[config.mk]
export PLATFORM = asap7
export DESIGN_NAME = vote_result_reporter
export DESIGN_NICKNAME = d
export VERILOG_FILES = /design/src/rtl/vote_pkg.sv /design/src/rtl/uart_tx_byte.sv /design/src/rtl/vote_result_reporter.sv
export SDC_FILE = /design/constraint.sdc
export NUM_CORES = 1
export LEC_CHECK = 0
export BUFFER_PORTS_ARGS = -buffer_cell BUFx2_ASAP7_75t_R
export CORE_ASPECT_RATIO = 0.5
export CORE_MARGIN = 2
export CORE_UTILIZATION = 60
export CORNER = TC
export DETAILED_ROUTE_END_ITERATION = 10
export GPL_TIMING_DRIVEN = 0
export HOLD_SLACK_MARGIN = 2.0
export PLACE_DENSITY_LB_ADDON = 0.15
export SLEW_MARGIN = 0
export SYNTH_ARGS = -nofsm -noshare
export SYNTH_HDL_FRONTEND = slang
export SYNTH_SLANG_ARGS = --single-unit
[constraint.sdc]
# times in ps, capacitances in fF
create_clock -name clk -period 1765 [get_ports clk]
set_clock_uncertainty 5 [all_clocks]
set_input_delay 353 -clock clk [delete_from_list [all_inputs] [get_ports clk]]
set_output_delay 353 -clock clk [all_outputs]
set_load 0.5 [all_outputs]
[src/rtl/vote_pkg.sv]
// Shared types and constants for the vote result reporter: FSM states,
// frame layout constants, candidate codes and frame byte helpers.
package vote_pkg;

  typedef enum logic [2:0] {
    ST_IDLE,
    ST_CAPTURE,
    ST_COMPARE,
    ST_SEND,
    ST_DONE
  } state_t;

  localparam logic [7:0]  FRAME_HDR   = 8'hA5;
  localparam int unsigned FRAME_BYTES = 15;

  localparam logic [1:0] CAND_NONE = 2'd0;
  localparam logic [1:0] CAND_1    = 2'd1;
  localparam logic [1:0] CAND_2    = 2'd2;
  localparam logic [1:0] CAND_3    = 2'd3;

  function automatic logic [7:0] result_byte(input logic tie, input logic [1:0] winner);
    return {tie, 5'b0, winner};
  endfunction

  function automatic logic [7:0] xor_bytes(input logic [31:0] word);
    return word[31:24] ^ word[23:16] ^ word[15:8] ^ word[7:0];
  endfunction

endpackage

[src/rtl/uart_tx_byte.sv]
// 8N1 serializer for one byte, LSB first. o_done is high during the final
// clock of the stop bit so a new byte started then follows with no gap.
module uart_tx_byte #(
  parameter int unsigned CLKS_PER_BIT = 16
) (
  input  logic       clk,
  input  logic       rst,
  input  logic       i_start,
  input  logic [7:0] i_data,
  output logic       o_tx,
  output logic       o_busy,
  output logic       o_done
);

  localparam int unsigned     CNT_W    = $clog2(CLKS_PER_BIT);
  localparam logic [CNT_W-1:0] CNT_LAST = CNT_W'(CLKS_PER_BIT - 1);
  localparam logic [CNT_W-1:0] CNT_PRE  = CNT_W'(CLKS_PER_BIT - 2);
  localparam logic [3:0]       BIT_STOP = 4'd9;

  logic [CNT_W-1:0] r_cnt;
  logic [3:0]       r_bit;
  logic [7:0]       r_sr;
  logic             r_tx;
  logic             r_busy;
  logic             r_done;
  logic             w_last;

  assign w_last = r_busy && (r_bit == BIT_STOP) && (r_cnt == CNT_LAST);

  // r_bit: 0 = start, 1..8 = data, 9 = stop
  always_ff @(posedge clk or posedge rst) begin
    if (rst) begin
      r_cnt  <= '0;
      r_bit  <= '0;
      r_sr   <= '0;
      r_tx   <= 1'b1;
      r_busy <= 1'b0;
      r_done <= 1'b0;
    end else begin
      r_done <= 1'b0;
      if (!r_busy || w_last) begin
        r_cnt <= '0;
        r_bit <= '0;
        if (i_start) begin
          r_busy <= 1'b1;
          r_tx   <= 1'b0;
          r_sr   <= i_data;
        end else begin
          r_busy <= 1'b0;
          r_tx   <= 1'b1;
        end
      end else if (r_cnt == CNT_LAST) begin
        r_cnt <= '0;
        r_bit <= r_bit + 4'd1;
        if (r_bit < 4'd8) begin
          r_tx <= r_sr[0];
          r_sr <= {1'b0, r_sr[7:1]};
        end else begin
          r_tx <= 1'b1;
        end
      end else begin
        r_cnt <= r_cnt + CNT_W'(1);
        if ((r_bit == BIT_STOP) && (r_cnt == CNT_PRE)) begin
          r_done <= 1'b1;
        end
      end
    end
  end

  assign o_tx   = r_tx;
  assign o_busy = r_busy;
  assign o_done = r_done;

endmodule

[src/rtl/vote_result_reporter.sv]
// Captures the final tallies on the voting-over rising edge, decides the
// winner and sends a 15-byte checksummed result frame over the serial line.
module vote_result_reporter #(
  parameter int unsigned CLKS_PER_BIT = 16
) (
  input  logic        clk,
  input  logic        rst,
  input  logic        i_voting_over,
  input  logic [31:0] i_count1,
  input  logic [31:0] i_count2,
  input  logic [31:0] i_count3,
  output logic        o_tx,
  output logic        o_busy,
  output logic        o_done,
  output logic [1:0]  o_winner,
  output logic        o_tie
);

  import vote_pkg::*;

  localparam logic [3:0] LAST_BYTE = 4'(FRAME_BYTES - 1);

  state_t      r_state;
  logic        r_vo_prev;
  logic [31:0] r_c1;
  logic [31:0] r_c2;
  logic [31:0] r_c3;
  logic [1:0]  r_winner;
  logic        r_tie;
  logic [7:0]  r_csum;
  logic [3:0]  r_byte_idx;
  logic        r_busy;
  logic        r_done;

  logic [1:0]  w_winner;
  logic        w_tie;
  logic [7:0]  w_csum;
  logic [3:0]  w_sel;
  logic [7:0]  w_byte;
  logic        w_start;
  logic        w_tx_busy;
  logic        w_tx_done;

  // A unique strict maximum wins; any shared maximum is a tie
  always_comb begin
    w_winner = CAND_NONE;
    w_tie    = 1'b1;
    if ((r_c1 > r_c2) && (r_c1 > r_c3)) begin
      w_winner = CAND_1;
      w_tie    = 1'b0;
    end else if ((r_c2 > r_c1) && (r_c2 > r_c3)) begin
      w_winner = CAND_2;
      w_tie    = 1'b0;
    end else if ((r_c3 > r_c1) && (r_c3 > r_c2)) begin
      w_winner = CAND_3;
      w_tie    = 1'b0;
    end
  end

  assign w_csum = FRAME_HDR ^ xor_bytes(r_c1) ^ xor_bytes(r_c2) ^ xor_bytes(r_c3)
                ^ result_byte(w_tie, w_winner);

  // Select the byte to hand to the serializer on the next start
  assign w_sel = (r_state == ST_COMPARE) ? 4'd0 : r_byte_idx + 4'd1;

  always_comb begin
    w_byte = FRAME_HDR;
    case (w_sel)
      4'd1:    w_byte = r_c1[31:24];
      4'd2:    w_byte = r_c1[23:16];
      4'd3:    w_byte = r_c1[15:8];
      4'd4:    w_byte = r_c1[7:0];
      4'd5:    w_byte = r_c2[31:24];
      4'd6:    w_byte = r_c2[23:16];
      4'd7:    w_byte = r_c2[15:8];
      4'd8:    w_byte = r_c2[7:0];
      4'd9:    w_byte = r_c3[31:24];
      4'd10:   w_byte = r_c3[23:16];
      4'd11:   w_byte = r_c3[15:8];
      4'd12:   w_byte = r_c3[7:0];
      4'd13:   w_byte = result_byte(r_tie, r_winner);
      4'd14:   w_byte = r_csum;
      default: w_byte = FRAME_HDR;
    endcase
  end

  assign w_start = (r_state == ST_COMPARE) ||
                   ((r_state == ST_SEND) && w_tx_done && (r_byte_idx != LAST_BYTE));

  always_ff @(posedge clk or posedge rst) begin
    if (rst) begin
      r_state    <= ST_IDLE;
      r_vo_prev  <= 1'b0;
      r_c1       <= '0;
      r_c2       <= '0;
      r_c3       <= '0;
      r_winner   <= CAND_NONE;
      r_tie      <= 1'b0;
      r_csum     <= '0;
      r_byte_idx <= '0;
      r_busy     <= 1'b0;
      r_done     <= 1'b0;
    end else begin
      r_vo_prev <= i_voting_over;
      r_done    <= 1'b0;
      case (r_state)
        ST_IDLE: begin
          if (i_voting_over && !r_vo_prev && !w_tx_busy) begin
            r_state <= ST_CAPTURE;
            r_busy  <= 1'b1;
          end
        end
        ST_CAPTURE: begin
          r_c1    <= i_count1;
          r_c2    <= i_count2;
          r_c3    <= i_count3;
          r_state <= ST_COMPARE;
        end
        ST_COMPARE: begin
          r_winner   <= w_winner;
          r_tie      <= w_tie;
          r_csum     <= w_csum;
          r_byte_idx <= '0;
          r_state    <= ST_SEND;
        end
        ST_SEND: begin
          if (w_tx_done) begin
            if (r_byte_idx == LAST_BYTE) begin
              r_state <= ST_DONE;
              r_busy  <= 1'b0;
              r_done  <= 1'b1;
            end else begin
              r_byte_idx <= r_byte_idx + 4'd1;
            end
          end
        end
        ST_DONE: begin
          r_state <= ST_IDLE;
        end
        default: begin
          r_state <= ST_IDLE;
        end
      endcase
    end
  end

  uart_tx_byte #(
    .CLKS_PER_BIT(CLKS_PER_BIT)
  ) u_tx (
    .clk    (clk),
    .rst    (rst),
    .i_start(w_start),
    .i_data (w_byte),
    .o_tx   (o_tx),
    .o_busy (w_tx_busy),
    .o_done (w_tx_done)
  );

  assign o_busy   = r_busy;
  assign o_done   = r_done;
  assign o_winner = r_winner;
  assign o_tie    = r_tie;

endmodule

Word level (Yosys, flattened, before mapping)
Index checks and enable logic that the tools add are counted.
{"block": "op_classes", "addsub": 3, "bitwise": 13, "magnitude_cmp": 7, "n_reduce_logical": 23, "mux": 38, "n_eq_ne": 27}
{"operator": "$gt A32 B32 Y1", "n": 6}
{"operator": "$pmux W8 S14", "n": 1}
{"operator": "$xor A8 B8 Y8", "n": 12}
{"operator": "$eq A4 B4 Y1 const B", "n": 11}
{"operator": "$mux W8", "n": 4}
{"operator": "$mux W4", "n": 7}
{"operator": "$mux W1", "n": 17}
{"operator": "$eq A4 B3 Y1 const B", "n": 4}
{"operator": "$add A4 B1 Y4 const B", "n": 3}
{"operator": "$pmux W3 S4", "n": 1}
{"operator": "$logic_and A1 B1 Y1", "n": 10}
{"operator": "$mux W3", "n": 3}
{"operator": "$reduce_and A3 Y1", "n": 3}
{"operator": "$eq A4 B2 Y1 const B", "n": 2}
{"operator": "$pmux W4 S2", "n": 1}
{"operator": "$reduce_bool A2 Y1", "n": 4}
{"operator": "$eq A3 B2 Y1 const B", "n": 2}
{"operator": "$mux W2", "n": 3}
{"operator": "$ne A2 B1 Y1 const B", "n": 3}
{"operator": "$eq A4 B1 Y1 const B", "n": 1}
{"operator": "$lt A4 B4 Y1 const B", "n": 1}
{"operator": "$ne A2 B2 Y1 const B", "n": 2}
{"operator": "$ne A4 B4 Y1 const B", "n": 1}
{"operator": "$not A4 Y4", "n": 1}
{"operator": "other kinds (6)", "n": 8}
{"block": "totals", "elab_cells": 128, "out_inout_bits": 6, "in_bits": 99, "regBits": 136}

Longest topological paths before layout
{"block": "depth", "depth_word": 7, "mapped_depth": 11, "mapped_depth_nobuf": 9}

Modules after synthesis
From an unflattened synthesis, not the netlist that was laid out.
{"block": "unflattened", "hier_cells": 1085, "area_unflattened_um2": 149.562}
{"module": "vote_result_reporter", "instances": 1, "seq_area_each_um2": 44.352, "area_per_inst_um2": 134.778, "cells_per_inst": 983}
{"module": "uart_tx_byte", "instances": 1, "seq_area_each_um2": 7.203, "area_per_inst_um2": 14.784, "cells_per_inst": 102}

Worst setup path before layout
No wires, ideal clock.
{"block": "synth_timing", "path_kind": "in2reg", "from": "input i_voting_over", "to": "register r_busy (netlist: o_busy)", "cell_stages": 3, "required_time_ps": 1741.2, "arrival_time_ps": 429.7, "setup_time_ps": 18.8, "slack_ps": 1311.6, "n_path_buf": 0, "path_cell_list": "AND3x1 > AND4x1 > OA21x2"}
{"block": "synth_between", "elab_chain_cells": 4}
{"item": "from (decl)", "line": "vote_result_reporter.sv:8", "text": "input logic i_voting_over,"}
{"item": "$logic_and A1 B1 Y1 (2 in series)", "line": "vote_result_reporter.sv:108", "text": "if (i_voting_over && !r_vo_prev && !w_tx_busy) begin"}
{"item": "$ne A2 B2 Y1 (no source line)"}
{"item": "$reduce_and A4 Y1 (no source line)"}
{"item": "to (signal assigned)", "line": "vote_result_reporter.sv:101", "text": "r_busy <= 1'b0;"}
{"item": "to (signal assigned)", "line": "vote_result_reporter.sv:110", "text": "r_busy <= 1'b1;"}
{"item": "to (signal assigned)", "line": "vote_result_reporter.sv:130", "text": "r_busy <= 1'b0;"}
{"item": "to (decl)", "line": "vote_result_reporter.sv:32", "text": "logic r_busy;"}
No other way between the ends.
A chain may end at the register's enable or synchronous reset.

Worst setup path in the final report
{"block": "layout_timing", "from": "register r_winner[1] (netlist: o_winner[1])", "to": "output o_winner[1]"}
{"item": "from (decl)", "line": "vote_result_reporter.sv:28", "text": "logic [1:0] r_winner;"}
{"item": "from (signal assigned)", "line": "vote_result_reporter.sv:120", "text": "r_winner <= w_winner;"}
{"item": "to (decl)", "line": "vote_result_reporter.sv:15", "text": "output logic [1:0] o_winner,"}
No word-level cell between the ends.

==> out/qor.yml <==
synthFlopType: "DFFASRHQNx1"
finalWirelength_mm: 3.943
drt_iter0_drc: 306
ys_seq_elements: 136
critical_path.startpoint: "o_winner[1]$_DFFE_PP0P_"
synth_cell_type_count: 41
routed-via-count: 11700
clock.fmax_mhz: 1858
hold_viol: 0
async_flop_share: 1.000
syn_area_um2: 151.3
ys_top_cells_by_area: "DFFASRHQNx1, XNOR2x2, OA21x2, NAND2x1, XOR2x2"
reg2reg_from: "r_c3[24]$_DFFE_PP0P_"
clock_sinks: 136
path_cells: "INVx1, BUFx2"
pwr-share-clk: 0.433
fillers: 1311
critPathKind: "reg2out"
period_share: 0.3050
grt_start_max_net_pins: 53
drc_errors: 0
rows: 41
grt_first_pass_wirelength_mm: 5.833
p_per_area_nw_per_um2: 1605
p_int_w: 0.0002012
synth.avg_cell_area_um2: 0.1412
drt.antenna.violating_nets: 0
htreeDepth: 4
yosys_warnings: 1
grt_overflow: 0
slowest_delay_ps: 62
slowest_stage: "DFFASRHQNx1"
ys_top_cells_by_count: "NAND2x1, DFFASRHQNx1, OA21x2, INVx1, XNOR2x2"
seqPwrFrac: 0.305
hold_path_depth: 1
power_leakage_nw: 130.4
total_power_w: 0.0002811
p_sw_w: 0.00007979
crit_family: "flip-flops"
die_area_um2: 403.0
coreArea_um2: 247.5
rsz0062_at_grt: "false"
post-cts-setup-buffer-count: 0
worst_slew_pin_slew_ps: 134.0
insertion_delay_ps: 82
syn_inst: 1072
cts_resized: 0
place_inst: 1395
start_util: 0.6115
design_area_um2: 175.2
rrSetupSlack_ps: 1306
fp.dieW_um: 26.46
antenna_cells: 0
cts_buffers: 17
min_to: "u_tx.r_sr[4]$_DFFE_PP0P_"
cap_violations: 0
routed_via_density: 8.211
cts_tree: "built"
maxSlewViolCount: 0
hpwl_mm: 3.126
synth_area_leader_cell: "DFFASRHQNx1"
peakVddDrop_v: 0.0008909
cp.arrival_ps: 180
finalNonFillerCells: 1425
path_clk_slew_ps: 12
endpoint_kind: "primary output"
placed_area_um2: 168.1
yosysMostFrequentCell: "NAND2x1"
grt_pass1_vias: 10360
crit_fanout: 2
rr_worst_depth: 10
r2r_end: "r_csum[7]$_DFFE_PP0P_"
worst-path-buf-inv: 2
io_buffers: 104
sw_frac_of_total: 0.2839
die_y_um: 15.23
synth_top_cell_area_share: 0.3407
holdWs_ps: 50.74
max_slew_margin: 0.5812
nNetsFinal: 1431
finalSetupViolCount: 0
required_ps: 1407
io_pins: 105
drive_above_1_share: 0.4736
power_frac_comb: 0.263
post-route-min-period_ps: 538.3
wl_per_cell_um: 2.767
finalWeightedCongestion: 0.6745
critPathLaunchType: "flop"
grt_usage: 0.1171
cts_hold_buf: 0
fin_tns_setup_ps: 0
ys_seq_area_frac: 0.3407
status: "completed"
root_buffer: "BUFx8"
clockBufferDepth: 2
hold_class: "reg2reg"
syn_to_final_growth_pct: 15.75
dr.pass1.iters: 4
hold_start: "u_tx.r_sr[4]$_DFFE_PP0P_"
layer usage:
metal | routed length [µm] | vias up | track usage
M1 | - | 4076 | -
M2 | 1315 | 6372 | 0.2618
M3 | 1731 | 1100 | 0.2132
M4 | 678 | 143 | 0.06023
M5 | 200 | 9 | 0.04233
M6 | 16 | 0 | 0.002790
M7 | 0 | - | 0
worst register-to-register path: cells and delay by family, from the launching register on:
| family | cells | stage delay (ps) |
|---|---|---|
| DFF | 1 | 86 |
| AOI/OAI and AO/OA | 3 | 73 |
| buffers and inverters | 1 | 23 |
| and+or+nand+nor | 5 | 204 |
| xor gates and xnor gates | 1 | 45 |
how the worst max path moves through the flow:
stage / endpoint / depth (start not counted)
global placement: u_tx.o_tx$_DFFE_PP1P_ / 2
floorplan: u_tx.o_tx$_DFFE_PP1P_ / 1
global route: o_tx / 2
CTS: o_winner[1] / 2
detailed placement: r_c2[27]$_DFFE_PP0P_ / 4
finish: o_winner[1] / 2
layout make-up:
class                           count  area [µm²]  share of cell area
Tie cell                          136       5.949             0.03396
Multi-Input combinational cell    744       87.73              0.5008
Buffer                             95       7.815             0.04461
Inverter                           96       4.243             0.02422
Tap cell                           82       2.391             0.01365
Clock buffer                       26       6.663             0.03804
Timing Repair Buffer              106       8.456             0.04827
Clock inverter                      4      0.3791            0.002164
Sequential cell                   136       51.55              0.2943
cell families after synthesis:
kind of cell / count (synthesis) / synth area share
xor gates and xnor gates: 141 / 0.1495
buffers and inverters: 191 / 0.07938
AOI/OAI and AO/OA: 314 / 0.2506
DFF: 136 / 0.3407
and+or+nand+nor: 277 / 0.1692
other: 1 / 0.0002890
adders and majority gates: 12 / 0.01040
placed cells by master (no fill, tap or decap), types with 20 or more instances in the layout:
master | synthesis | layout
INVx1 | 96 | 95
AND2x2 | 24 | 24
OA21x2 | 134 | 134
TIEHIx1 | 1 | 136
XOR2x2 | 52 | 52
BUFx2 | 68 | 175
AO21x1 | 20 | 20
OA22x2 | 32 | 32
DFFASRHQNx1 | 136 | 136
OA211x2 | 33 | 33
NAND2x1 | 141 | 141
AND4x1 | 26 | 26
OR3x1 | 22 | 22
XNOR2x2 | 88 | 88
sequential cells by signal, summed over array words and instances (netlist names):
register	count
r_byte_idx	4
r_c1	32
o_winner	2
u_tx.o_done	1
r_c2	32
u_tx.r_sr	8
o_done	1
r_state	3
r_c3	32
o_tie	1
r_csum	8
u_tx.o_busy	1
u_tx.o_tx	1
u_tx.r_cnt	4
u_tx.r_bit	4
r_vo_prev	1
o_busy	1
through the flow:
stage / setup WS [ps] / util
5_1_grt: 1222 / 0.7078
2_1_floorplan: 889.5 / -
3_3_place_gp: 750.0 / 0.6757
3_5_place_dp: 1256 / 0.6794
6_report: 1227 / 0.7078
4_1_cts: 1227 / 0.7078
power groups by stage:
stage	clock network, W	registers [W]	logic (W)
after detailed placement	0	0.0000866	0.0000728
after floorplan	0	0.0000857	0.0000623
after global placement	0	0.0000872	0.0000711
final	0.000122	0.0000856	0.0000738
after CTS	0.000122	0.0000854	0.0000731
after global routing	0.000125	0.0000858	0.0000764
Power figures use the tool's default switching activity.
